==> src/rtl/imem_prefetch_queue.sv <==
// Instruction prefetch queue: issues sequential word fetches, buffers {pc, data}
// in a small FIFO for the fetch stage, and flushes on an EX-stage redirect.
module imem_prefetch_queue #(
  parameter int          DEPTH           = 4,
  parameter int          MAX_OUTSTANDING = 2,
  parameter logic [31:0] RESET_PC        = 32'h0000_0000
) (
  input  logic                     clk,
  input  logic                     rst,
  input  logic                     redirect_en,
  input  logic [31:0]              redirect_pc,
  output logic                     mem_req_valid,
  output logic [31:0]              mem_req_addr,
  input  logic                     mem_req_ready,
  input  logic                     mem_rsp_valid,
  input  logic [31:0]              mem_rsp_data,
  output logic                     inst_valid,
  output logic [31:0]              inst_data,
  output logic [31:0]              inst_pc,
  input  logic                     inst_ready,
  output logic [$clog2(DEPTH):0]   fill_count
);

  localparam int PW = $clog2(DEPTH);
  localparam int CW = PW + 1;

  logic [31:0]   req_pc_q, req_pc_d;
  logic [31:0]   rsp_pc_q, rsp_pc_d;
  logic [CW-1:0] outst_q, outst_d;
  logic [CW-1:0] disc_q, disc_d;
  logic [CW-1:0] count_q, count_d;
  logic [PW-1:0] rd_ptr_q, rd_ptr_d;
  logic [PW-1:0] wr_ptr_q, wr_ptr_d;
  logic [31:0]   pc_mem_q   [DEPTH];
  logic [31:0]   data_mem_q [DEPTH];

  logic          rsp_ok;
  logic          req_fire;
  logic          push;
  logic          pop;
  logic [CW:0]   credit;
  logic [31:0]   redirect_aligned;

  // Words already buffered plus live (non-discarded) requests must fit the FIFO.
  assign credit           = {1'b0, count_q} + {1'b0, outst_q} - {1'b0, disc_q};
  assign redirect_aligned = {redirect_pc[31:2], 2'b00};
  assign rsp_ok           = mem_rsp_valid && (outst_q != '0);
  assign mem_req_valid    = rst && !redirect_en && (outst_q < CW'(MAX_OUTSTANDING))
                            && (credit < (CW+1)'(DEPTH));
  assign mem_req_addr     = req_pc_q;
  assign req_fire         = mem_req_valid && mem_req_ready;
  assign push             = rsp_ok && (disc_q == '0) && !redirect_en;
  assign pop              = (count_q != '0) && inst_ready;

  assign inst_valid = (count_q != '0);
  assign inst_data  = data_mem_q[rd_ptr_q];
  assign inst_pc    = pc_mem_q[rd_ptr_q];
  assign fill_count = count_q;

  always_comb begin
    req_pc_d = req_pc_q;
    rsp_pc_d = rsp_pc_q;
    outst_d  = outst_q;
    disc_d   = disc_q;
    count_d  = count_q;
    rd_ptr_d = rd_ptr_q;
    wr_ptr_d = wr_ptr_q;
    if (redirect_en) begin
      // Everything still in flight becomes stale; a response this cycle is dropped.
      req_pc_d = redirect_aligned;
      rsp_pc_d = redirect_aligned;
      outst_d  = outst_q - CW'(rsp_ok);
      disc_d   = outst_q - CW'(rsp_ok);
      count_d  = '0;
      rd_ptr_d = '0;
      wr_ptr_d = '0;
    end else begin
      if (req_fire) req_pc_d = req_pc_q + 32'd4;
      outst_d = outst_q + CW'(req_fire) - CW'(rsp_ok);
      if (rsp_ok && (disc_q != '0)) disc_d = disc_q - 1'b1;
      if (push) begin
        rsp_pc_d = rsp_pc_q + 32'd4;
        wr_ptr_d = wr_ptr_q + 1'b1;
      end
      if (pop) rd_ptr_d = rd_ptr_q + 1'b1;
      count_d = count_q + CW'(push) - CW'(pop);
    end
  end

  always_ff @(posedge clk or negedge rst) begin
    if (!rst) begin
      req_pc_q <= RESET_PC;
      rsp_pc_q <= RESET_PC;
      outst_q  <= '0;
      disc_q   <= '0;
      count_q  <= '0;
      rd_ptr_q <= '0;
      wr_ptr_q <= '0;
    end else begin
      req_pc_q <= req_pc_d;
      rsp_pc_q <= rsp_pc_d;
      outst_q  <= outst_d;
      disc_q   <= disc_d;
      count_q  <= count_d;
      rd_ptr_q <= rd_ptr_d;
      wr_ptr_q <= wr_ptr_d;
    end
  end

  // Storage is flop-based so it can clear asynchronously with the control state.
  always_ff @(posedge clk or negedge rst) begin
    if (!rst) begin
      for (int i = 0; i < DEPTH; i++) begin
        pc_mem_q[i]   <= '0;
        data_mem_q[i] <= '0;
      end
    end else if (push) begin
      pc_mem_q[wr_ptr_q]   <= rsp_pc_q;
      data_mem_q[wr_ptr_q] <= mem_rsp_data;
    end
  end

endmodule

==> config.mk <==
export PLATFORM = asap7
export DESIGN_NAME = imem_prefetch_queue
export DESIGN_NICKNAME = d
export VERILOG_FILES = /design/src/rtl/imem_prefetch_queue.sv
export SDC_FILE = /design/constraint.sdc
export NUM_CORES = 1
export LEC_CHECK = 0
export ABC_AREA = 0
export ABC_CLOCK_PERIOD_IN_PS = 530
export BUFFER_PORTS_ARGS = -buffer_cell BUFx2_ASAP7_75t_R
export CAP_MARGIN = 25
export CORE_ASPECT_RATIO = 0.8
export CORE_MARGIN = 1
export CORE_UTILIZATION = 30
export CORNER = TC
export DETAILED_ROUTE_END_ITERATION = 7
export PLACE_DENSITY_LB_ADDON = 0.12
export SLEW_MARGIN = 20
export SYNTH_ARGS = -nofsm -noshare
export SYNTH_HDL_FRONTEND = slang
export SYNTH_SLANG_ARGS = --single-unit
==> constraint.sdc <==
# times in ps, capacitances in fF
create_clock -name clk -period 530 [get_ports clk]
set_clock_uncertainty 10 [all_clocks]
set_input_delay 106 -clock clk [delete_from_list [all_inputs] [get_ports clk]]
set_output_delay 106 -clock clk [all_outputs]
set_load 2 [all_outputs]
==> asap7_excerpts/config.mk <==
# From asap7/config.mk (excerpt)
# The design's config.mk overrides what is set with ?=.
export DONT_USE_CELLS          = *x1p*_ASAP7* *xp*_ASAP7*
export DONT_USE_CELLS          += SDF* ICG*
export IO_PLACER_H             ?= M4
export IO_PLACER_V             ?= M5
export PLACE_DENSITY ?= 0.60
export MIN_ROUTING_LAYER       ?= M2
export MIN_CLK_ROUTING_LAYER   ?= M4
export MAX_ROUTING_LAYER       ?= M7
==> asap7_excerpts/tech.lef <==
# From asap7/lef/asap7_tech_1x_201209.lef (excerpt)
LAYER M1
  TYPE ROUTING ;
  DIRECTION VERTICAL ;
  PITCH 0.036 ;
  WIDTH 0.018 ;
END M1
LAYER M2
  TYPE ROUTING ;
  DIRECTION HORIZONTAL ;
  WIDTH 0.018 ;
  PITCH 0.045 0.036 ;
END M2
LAYER M3
  TYPE ROUTING ;
  DIRECTION VERTICAL ;
  PITCH 0.036 ;
  WIDTH 0.018 ;
END M3
LAYER M4
  TYPE ROUTING ;
  DIRECTION HORIZONTAL ;
  PITCH 0.048 ;
  WIDTH 0.024 ;
END M4
LAYER M5
  TYPE ROUTING ;
  DIRECTION VERTICAL ;
  PITCH 0.048 ;
  WIDTH 0.024 ;
END M5
LAYER M6
  TYPE ROUTING ;
  DIRECTION HORIZONTAL ;
  PITCH 0.064 ;
  WIDTH 0.032 ;
END M6
LAYER M7
  TYPE ROUTING ;
  DIRECTION VERTICAL ;
  PITCH 0.064 ;
  WIDTH 0.032 ;
  TYPE ROUTING ;
  DIRECTION VERTICAL ;
END M7
# From asap7/lef/asap7sc7p5t_28_R_1x_220121a.lef (excerpt)
SITE asap7sc7p5t
  CLASS CORE ;
  SIZE 0.054 BY 0.270 ;
END asap7sc7p5t
==> asap7_excerpts/setRC.tcl <==
# From asap7/setRC.tcl (excerpt)
# kohm/um and fF/um, for estimates until the routed wires are extracted.
set_layer_rc -layer M2 -resistance 4.62311E-02 -capacitance 1.84542E-01
set_layer_rc -layer M3 -resistance 3.63251E-02 -capacitance 1.53955E-01
set_layer_rc -layer M4 -resistance 2.03083E-02 -capacitance 1.89434E-01
set_layer_rc -layer M5 -resistance 1.93005E-02 -capacitance 1.71593E-01
set_layer_rc -layer M6 -resistance 1.18619E-02 -capacitance 1.76146E-01
set_layer_rc -layer M7 -resistance 1.25311E-02 -capacitance 1.47030E-01
set_wire_rc -signal -resistance 3.23151E-02 -capacitance 1.73323E-01
set_wire_rc -clock -resistance 5.13971E-02 -capacitance 1.44549E-01
==> asap7_excerpts/cells.lib <==
/* Excerpt of the cell library that the flow read, with its values unchanged. Cells: for some kinds
   of gate, the type with the most instances after synthesis of the first run. Some cells of the
   worst setup path after layout of the first run are included. Some of that path's arcs have their
   delay table, with only the index points near the path's slews and loads. Of an arc's conditions,
   only those that set its delay on the path are kept. Further tables are examples, with their first
   few index points only. All files have the units and conditions of the first. Other cells,
   attributes and tables are omitted. */
/* asap7/lib/NLDM/asap7sc7p5t_AO_RVT_TT_nldm_211120.lib.gz */
library (asap7sc7p5t_AO_RVT_TT_nldm_211120) {
  delay_model : table_lookup;
  capacitive_load_unit (1,ff);
  leakage_power_unit : "1pW";
  time_unit : "1ps";
  voltage_unit : "1V";
  nom_temperature : 25;
  nom_voltage : 0.7;
  operating_conditions (PVT_0P7V_25C) {
    process : 1;
    temperature : 25;
    voltage : 0.7;
  }
  lu_table_template (delay_template_7x7_x1) {
    variable_1 : input_net_transition;
    variable_2 : total_output_net_capacitance;
  }
  power_lut_template (power_template_7x7_x1) {
    variable_1 : input_transition_time;
    variable_2 : total_output_net_capacitance;
  }
  cell (AO21x1_ASAP7_75t_R) {
    area : 0.08748;
    leakage_power () {
      value : 121.333;
    }
    pin (Y) {
      direction : output;
      function : "(A1 * A2) + (B)";
      timing () {
        related_pin : "B";
        timing_sense : positive_unate;
        timing_type : combinational;
        when : "(!A1 * A2)";
        cell_fall (delay_template_7x7_x1) {
          index_1 ("20, 40, 80, 160");
          index_2 ("0.72, 1.44");
          values ( \
            "24.6174, 27.6486", \
            "28.9417, 32.0751", \
            "35.149, 38.4277", \
            "44.1108, 47.6239" \
          );
        }
      }
      internal_power () {
        related_pin : "B";
        when : "(!A1 * !A2)";
        rise_power (power_template_7x7_x1) {
          index_1 ("5, 10, 20");
          index_2 ("0.72, 1.44");
          values ( \
            "0.101072, 0.105126", \
            "0.096912, 0.100737", \
            "0.092836, 0.0960597" \
          );
        }
      }
    }
    pin (A1) {
      direction : input;
      capacitance : 0.556025;
    }
    pin (A2) {
      direction : input;
      capacitance : 0.57002;
    }
    pin (B) {
      direction : input;
      capacitance : 0.570737;
    }
  }
}
/* asap7/lib/NLDM/asap7sc7p5t_INVBUF_RVT_TT_nldm_220122.lib.gz */
library (asap7sc7p5t_INVBUF_RVT_TT_nldm_211120) {
  lu_table_template (delay_template_7x7_x1) {
    variable_1 : input_net_transition;
    variable_2 : total_output_net_capacitance;
  }
  cell (INVx1_ASAP7_75t_R) {
    area : 0.04374;
    leakage_power () {
      value : 51.1588;
    }
    pin (Y) {
      direction : output;
      function : "!A";
    }
    pin (A) {
      direction : input;
      capacitance : 0.619928;
    }
  }
  cell (INVx2_ASAP7_75t_R) {
    area : 0.05832;
    pin (Y) {
      direction : output;
      function : "!A";
      timing () {
        related_pin : "A";
        timing_sense : negative_unate;
        timing_type : combinational;
        cell_fall (delay_template_7x7_x1) {
          index_1 ("20, 40");
          index_2 ("1.44, 2.88");
          values ( \
            "9.59509, 12.9774", \
            "12.5998, 17.2747" \
          );
        }
      }
    }
    pin (A) {
      direction : input;
      capacitance : 1.19281;
    }
  }
}
/* asap7/lib/NLDM/asap7sc7p5t_SEQ_RVT_TT_nldm_220123.lib */
library (asap7sc7p5t_SEQ_RVT_TT_nldm_220123) {
  lu_table_template (delay_template_7x7) {
    variable_1 : input_net_transition;
    variable_2 : total_output_net_capacitance;
  }
  power_lut_template (passive_power_template_7x1) {
    variable_1 : input_transition_time;
  }
  cell (DFFASRHQNx1_ASAP7_75t_R) {
    area : 0.37908;
    leakage_power () {
      value : 288.555;
    }
    pin (QN) {
      direction : output;
      function : "IQN";
      timing () {
        related_pin : "CLK";
        timing_sense : non_unate;
        timing_type : rising_edge;
        cell_rise (delay_template_7x7) {
          index_1 ("5, 10, 20, 40");
          index_2 ("0.72, 1.44, 2.88, 5.76");
          values ( \
            "51.286, 56.4726, 65.0016, 79.1087", \
            "53.0107, 58.1956, 66.7304, 80.8384", \
            "56.3661, 61.5683, 70.0939, 84.197", \
            "61.9452, 67.1315, 75.668, 89.7751" \
          );
        }
      }
    }
    pin (CLK) {
      direction : input;
      capacitance : 0.462899;
      internal_power () {
        when : "(!D * !RESETN * !SETN * !QN)";
        rise_power (passive_power_template_7x1) {
          index_1 ("5, 10");
          values ( \
            "0.267014, 0.264108" \
          );
        }
      }
    }
    pin (D) {
      direction : input;
      capacitance : 0.561679;
    }
    pin (RESETN) {
      direction : input;
      capacitance : 0.73979;
    }
    pin (SETN) {
      direction : input;
      capacitance : 1.07945;
    }
    ff (IQN,IQNN) {
      clear : "!SETN";
      clocked_on : "CLK";
      next_state : "!D";
      preset : "!RESETN";
    }
  }
}
/* asap7/lib/NLDM/asap7sc7p5t_SIMPLE_RVT_TT_nldm_211120.lib.gz */
library (asap7sc7p5t_SIMPLE_RVT_TT_nldm_211120) {
  lu_table_template (delay_template_7x7_x1) {
    variable_1 : input_net_transition;
    variable_2 : total_output_net_capacitance;
  }
  cell (FAx1_ASAP7_75t_R) {
    area : 0.20412;
    pin (CON) {
      direction : output;
      function : "(!A * !B) + (!A * !CI) + (!B * !CI)";
      timing () {
        related_pin : "B";
        timing_sense : negative_unate;
        timing_type : combinational;
        when : "(!A * CI)";
        cell_rise (delay_template_7x7_x1) {
          index_1 ("10, 20");
          index_2 ("1.44, 2.88");
          values ( \
            "27.8644, 39.2851", \
            "31.0582, 42.4856" \
          );
        }
      }
    }
    pin (SN) {
      direction : output;
      function : "(A * B * !CI) + (A * !B * CI) + (!A * B * CI) + (!A * !B * !CI)";
    }
    pin (A) {
      direction : input;
      capacitance : 1.82696;
    }
    pin (B) {
      direction : input;
      capacitance : 1.99671;
    }
    pin (CI) {
      direction : input;
      capacitance : 1.49446;
    }
  }
}
# Use of the excerpt's cells after synthesis of the first run
# synth_cell_usage
lib_cell	n	total_area_um2
DFFASRHQNx1	321	121.685
AO21x1	288	25.194
INVx1	153	6.692
FAx1	4	0.816
types not in the excerpt (31)	993	96.418
all cells	1759	250.805

# Worst setup path after layout of the first run, arc by arc
# With extracted wires. A load is pins plus wire; the timer also models wire resistance, so a delay can differ from the table's value at that load.
# layout_launch
path_kind	reg-to-output
launch_clock_arrival_ps	93.0
# layout_arcs
lib_cell	pins	edges	input_wire_delay_ps	input_slew_ps	load_fF	cell_delay_ps
DFFASRHQNx1	CLK to QN	rise to rise	0.0	16.4	1.92	63.2
INVx2	A to Y	rise to fall	0.1	31.1	2.06	13.0
FAx1	B to CON	fall to rise	0.1	14.5	1.92	33.1
FAx1	CON to SN	rise to fall	0.0	54.8	1.40	25.5
AO21x1	B to Y	fall to fall	0.2	46.2	0.75	30.0
AO21x1	A2 to Y	fall to fall	0.1	10.9	1.52	23.9
FAx1	CI to SN	fall to rise	0.1	15.3	1.38	49.1
AND4x1	D to Y	rise to rise	0.1	54.0	1.32	39.6
AND3x1	B to Y	rise to rise	0.1	21.6	1.85	32.2
BUFx3	A to Y	rise to rise	0.3	24.2	2.27	22.8
# layout_path_end
arrival_ps	426.4
required_time_ps	414.0
slack_ps	-12.4

==> flow_summary.ini, run 1 <==
[logic_synthesis]
yosys-top-cells-area = DFFASRHQNx1, AO21x1, NAND2x1, NOR2x1, BUFx2
avgSynthCellArea_um2 = 0.143
synth-seq-cells = 321
synth_top_cell_by_area = DFFASRHQNx1
yosysTopAreaCellShare_pct = 48.5
synthTopCellsByCount = DFFASRHQNx1, AO21x1, INVx1
ys_types = 35
syn-cell-area_um2 = 251
yosysMostFrequentCell = DFFASRHQNx1
synth-main-ff-cell = DFFASRHQNx1
synth-async-reset-ratio_pct = 100
synth_seq_area_share_pct = 48.5
yosys_warnings = 1
syn_inst = 1759

[worst_setup_path]
cp_cell_sequence = INVx2, FAx1, AO21x1, AO21x1, FAx1, AND4x1, AND3x1, BUFx3
r2r_end = mem_req_addr[9]
setup.worst_path.end = mem_req_valid
rr_worst_depth = 12
criticalPathCategory = reg -> out
path_delay_family = adder cells
cp-startpoint = disc_q[1]
cp-end-kind = output pin
cp_max_fo = 2
cp_num_buf_inv = 2
r2r_slack_ps = 36
r2r-start = disc_q[1]
cp-start-kind = flop
critical_path_depth = 8
worst-endpoint-arrival_ps = 426
slowest_delay_ps = 63
crit_slowest_cell = DFFASRHQNx1
cp.required_ps = 414

[sta]
fin_ws_ps = -12.4
finalSetupTns_ps = -12.4
fmax_ghz = 1.84
finalCritPeriodShare_pct = 102
slew_viol_final = 0
rsz0062_at_grt = yes
slew_headroom_pct = 27.4
finalHoldViolCount = 0
setup_viol = 1
tightest_slew_ps = 232
min_period_ps = 542

[cells_and_area]
fillCellCount = 4030
syn2layout_area_growth_pct = 14.9
diodes = 0
fin_nets = 2246
drive_above_1_share_pct = 24.1

[place]
portBuffers = 164
gp_congestion = 0.542
hpwl_um = 4050

[floorplanning]
initial_core_util_pct = 30.3
rows = 95
die_w_um = 34.3
die_height_um = 27.9
ios = 171
die-area_um2 = 956
core_um2 = 828

[grt]
grt_max_degree = 134
grt_pass1_vias = 15900
grt_overflow = 0
grt_pass1_wl_um = 9800
grt_use_total_pct = 8.13

[clock_network]
cts_made_buffers = 21
cts_tree = built
cts.sinks = 321
clock_latency_ps = 94
clkTransAtPathRegs_ps = 17
clockBufferDepth = 3
cts_htree_levels = 1
cts-root-buf = BUFx8

[route]
avgRoutedWirePerCell_um = 2.74
dr.pass1.iters = 4
wl_um = 6630
remaining_drc_errors = 0
viasPerCell = 7.43
antenna_left = 0
drt_iter0_drc = 337
vias = 18000

[power_and_ir_drop]
p_int_w = 0.00192
clkPwrFrac_pct = 19.0
netSwitchingPower_w = 0.00115
finalPower_w = 0.00307
p_leak_nw = 212
switching_share_pct = 37.4
ir_drop_v = 0.00329
power_frac_seq_pct = 37.0
pwr_density_cell_nw_per_um2 = 10600
p_comb_share_pct = 44.1

[job]
maxCapViolCount = 0

[run_status]
failed_checks = setup timing
status = complete, but fails checks

[min_path]
hp-class = in -> async
-- repair_timing --
action / 4_1_cts / 5_1_grt
setup buffers: 2 / 1
gates cloned: 0 / 1
gates resized for setup: 2 / 0
hold buffers: 0 / 1
setup endpoints to repair: 1 / 20
hold endpoints to repair: 0 / 4
pin swaps: 2 / 3
-- power groups by stage --
stage                     Combinational (W)  Sequential, W  Clock [W]
after floorplan                     0.00103        0.00112          0
after global placement              0.00132        0.00115          0
after detailed placement            0.00132        0.00115          0
after CTS                           0.00134        0.00114   0.000594
after global routing                0.00143        0.00115   0.000616
final                               0.00135        0.00113   0.000582
-- metal layers --
layer	global-route usage [%]	share of wire, %	wire length, um
M3	15.3	45	2960
M7	0	0	0
M4	1.75	7.1	468
M6	0	0	0
M5	1.15	2.3	154
M2	21.7	46	3050
-- sequential cells by signal, indices dropped and copies added (netlist names), 3 cells and up --
register / cells
disc_q: 3
data_mem_q: 128
fill_count: 3
pc_mem_q: 120
outst_q: 3
mem_req_addr: 30
rsp_pc_q: 30
-- logic make-up after synthesis --
logic type | synth area share (%)
and+or+nand+nor | 19.3
adders and majority gates | 0.326
xor gates and xnor gates | 1.61
AOI/OAI and AO/OA | 23.2
other | 0.0349
DFF | 48.5
buffers and inverters | 7.00
-- how the worst min path moves through the flow --
stage,startpoint,endpoint,slack (ps)
after CTS,rst,data_mem_q[17],0.4
after floorplan,pc_mem_q[67],pc_mem_q[67],45
final,rst,data_mem_q[17],20
after global placement,pc_mem_q[92],pc_mem_q[92],47
after global routing,rst,data_mem_q[17],15
after detailed placement,pc_mem_q[78],pc_mem_q[78],47
-- cells in the final DEF (no fill, tap or decap), drive strengths merged, types with 3 or more instances in the layout --
cell type	netlist	layout
AO221	5	5
NOR2	118	118
OR5	17	17
XOR2	8	8
NOR3	3	3
AND4	5	5
FA	4	4
OA21	60	60
OAI21	40	40
NAND3	3	3
TIELO	1	4
AOI211	5	5
OR4	27	27
INV	153	161
AO32	13	13
OA211	66	66
AOI21	79	79
DFFASRHQN	321	321
TIEHI	1	321
XNOR2	17	17
OR2	40	40
AO21	288	288
AO22	12	12
AND2	81	81
AND3	94	94
BUF	145	240
OR3	27	27
NAND2	123	123
-- per-stage QoR --
stage | cells | hold slack [ps] | setup WS [ps] | util [%] | instance area, um^2
2_1_floorplan | 2082 | 45.3 | 61.0 | - | 265
3_3_place_gp | 2377 | 46.6 | 39.2 | 33.5 | 277
3_5_place_dp | 2377 | 47.5 | 38.1 | 33.5 | 277
4_1_cts | 2416 | 0.371 | -21.3 | 34.5 | 286
5_1_grt | 2424 | 15.1 | -34.9 | 34.8 | 288
6_report | 2424 | 19.5 | -12.4 | 34.8 | 288
-- cell type report --
type | instances | area, um^2 | area share, %
timing repair buffer | 212 | 18.6 | 6.47
clock buffer | 28 | 7.41 | 2.57
clock inverter | 9 | 1.06 | 0.369
sequential | 321 | 122 | 42.2
tie | 325 | 14.2 | 4.93
multi-input combinational | 1138 | 111 | 38.7
inverter | 153 | 6.74 | 2.34
tap | 238 | 6.94 | 2.41
No activity file was read; power rests on OpenSTA's default activity.
==> run 2, diff against run 1 <==
--- a/config.mk
+++ b/config.mk
@@ -19,3 +19,4 @@
 export SYNTH_ARGS = -nofsm -noshare
 export SYNTH_HDL_FRONTEND = slang
 export SYNTH_SLANG_ARGS = --single-unit
+export TNS_END_PERCENT = 100
==> constraint.sdc (replaced) <==
# times in ps, capacitances in fF
create_clock -name clk -period 530 [get_ports clk]
set_clock_uncertainty 10 [all_clocks]
set_input_delay 26.5 -clock clk [delete_from_list [all_inputs] [get_ports clk]]
set_output_delay 26.5 -clock clk [all_outputs]
set_load 2 [all_outputs]
==> flow_summary.ini, run 2 (synthesis gave the netlist of run 1 again) <==
[run_status]
status = finished clean

[sta]
rsz0062_at_grt = no
finalHoldViolCount = 0
tightest_slew_ps = 227
fin_ws_ps = 17.7
slew_viol_final = 0
min_period_ps = 512
setup_viol = 0
finalCritPeriodShare_pct = 96.7
fmax_ghz = 1.95
slew_headroom_pct = 29.2
whs_ps = 6.33
finalSetupTns_ps = 0

[cells_and_area]
largest_reg_flops = 128
layout_commonest_cell = BUFx2
utilization_pct = 37.1
fin_nets = 2524
drive_above_1_share_pct = 32.6
top_regs = data_mem_q x128, pc_mem_q x120
top_register = data_mem_q
final_cell_mix = BUFx2, DFFASRHQNx1, TIEHIx1
diodes = 0
syn2layout_area_growth_pct = 22.6

[route]
drt_iter0_drc = 490
remaining_drc_errors = 0
antenna_left = 0
dr.pass1.iters = 4
avgRoutedWirePerCell_um = 2.52
vias = 19300
viasPerCell = 7.13
wl_um = 6820

[worst_setup_path]
cp_max_fo = 18
r2r_slack_ps = 18
cp-start-kind = flop
cp-startpoint = disc_q[1]
r2r-start = disc_q[1]
cp-end-kind = flop
criticalPathCategory = reg -> reg
rr_worst_depth = 11
worst-endpoint-arrival_ps = 590
setup.worst_path.end = mem_req_addr[26]
r2r_end = mem_req_addr[26]
cp.required_ps = 608

[grt]
grtUsagem4_pct = 1.62
grt_pass1_vias = 17600
grt_max_degree = 178
grt_use_m2_pct = 21.7
grt.m3_usage_pct = 16.7
grt_overflow = 0
grt_busiest_layer = M2
grt_pass1_wl_um = 10300
grt_use_total_pct = 8.43

[floorplanning]
die-area_um2 = 956
core_um2 = 828
ios = 171
die_w_um = 34.3
die_height_um = 27.9
rows = 95
initial_core_util_pct = 30.3

[clock_network]
cts_tree = built
cts.sinks = 321
post_cts_resized = 0
cts_htree_levels = 1
cts-root-buf = BUFx8
clkTransAtPathRegs_ps = 16
clock_latency_ps = 96
clockBufferDepth = 3
cts_made_buffers = 21

[power_and_ir_drop]
ir_drop_v = 0.00430
switching_share_pct = 37.0
p_leak_nw = 229
netSwitchingPower_w = 0.00115
finalPower_w = 0.00312
p_comb_share_pct = 44.6
clkPwrFrac_pct = 19.0
power_frac_seq_pct = 36.5
p_int_w = 0.00196
pwr_density_cell_nw_per_um2 = 10100

[place]
place_worst_setup_slack_ps = 38.7
gp_congestion = 0.549
hpwl_um = 4070
portBuffers = 164

[min_path]
hold_start = mem_rsp_valid
hp-class = in -> reg

[job]
maxCapViolCount = 0
==> run 2: cell count changes in the layout (fill, tap and decap cells not counted), moves of 2 or more <==
cell	change
BUFx10	-2
BUFx16f	-4
BUFx3	-8
INVx4	-2
BUFx2	+294
BUFx8	+2
==> run 2: area by class of cell <==
type	count	area, um^2
inverters	153	6.72
repair buffers	490	38.1
clock inverters	4	0.423
fillers	4112	521
tie cells	325	14.2
clock buffers	34	8.05
multi-input cells	1138	111
well taps	238	6.94
flip-flops and latches	321	122
==> run 2: power by group through the flow <==
stage	combinational, W	clock (W)	sequential [W]
finish	0.00139	0.000591	0.00114
global route	0.00147	0.000623	0.00115
CTS	0.00139	0.000602	0.00114
detailed placement	0.00132	0	0.00115
global placement	0.00131	0	0.00115
floorplan	0.00103	0	0.00112
==> run 2: routing by layer <==
metal / up-vias / wire [um] / share of wire, %
M7: - / 0 / 0
M2: 11300 / 3010 / 44
M4: 132 / 450 / 6.6
M5: 0 / 149 / 2.2
M3: 838 / 3200 / 47
M1: 6974 / - / -
M6: 0 / 0 / 0
==> run 2: what timing repair did <==
| item | in CTS | in global routing |
|---|---|---|
| endpoints found under the hold margin | 350 | 0 |
| setup buffers | 0 | 0 |
| hold buffers | 290 | 0 |
==> run 2: worst min-delay path by stage <==
stage | endpoint | slack (ps) | cells after the start
after floorplan | data_mem_q[0] | -5 | 0
after global placement | data_mem_q[49] | 24 | 1
after detailed placement | data_mem_q[113] | 23 | 1
after CTS | outst_q[1] | 0.3 | 5
after global routing | data_mem_q[87] | 0.8 | 5
final | outst_q[1] | 6 | 5
==> run 2: worst max-delay path, stage by stage, from the launching register on <==
cell,delay (ps)
DFFASRHQNx1,76
INVx1,23
FAx1,57
OA21x2,29
AO21x1,26
FAx1,33
XNOR2x2,43
OR5x1,68
AND2x2,55
AO22x1,40
BUFx2,19
AO21x1,21
==> run 2: stage by stage <==
step	cells	instance area, um^2
2_1_floorplan	2082	265
4_1_cts	2701	307
5_1_grt	2703	308
3_5_place_dp	2373	277
6_report	2703	308
3_3_place_gp	2371	277
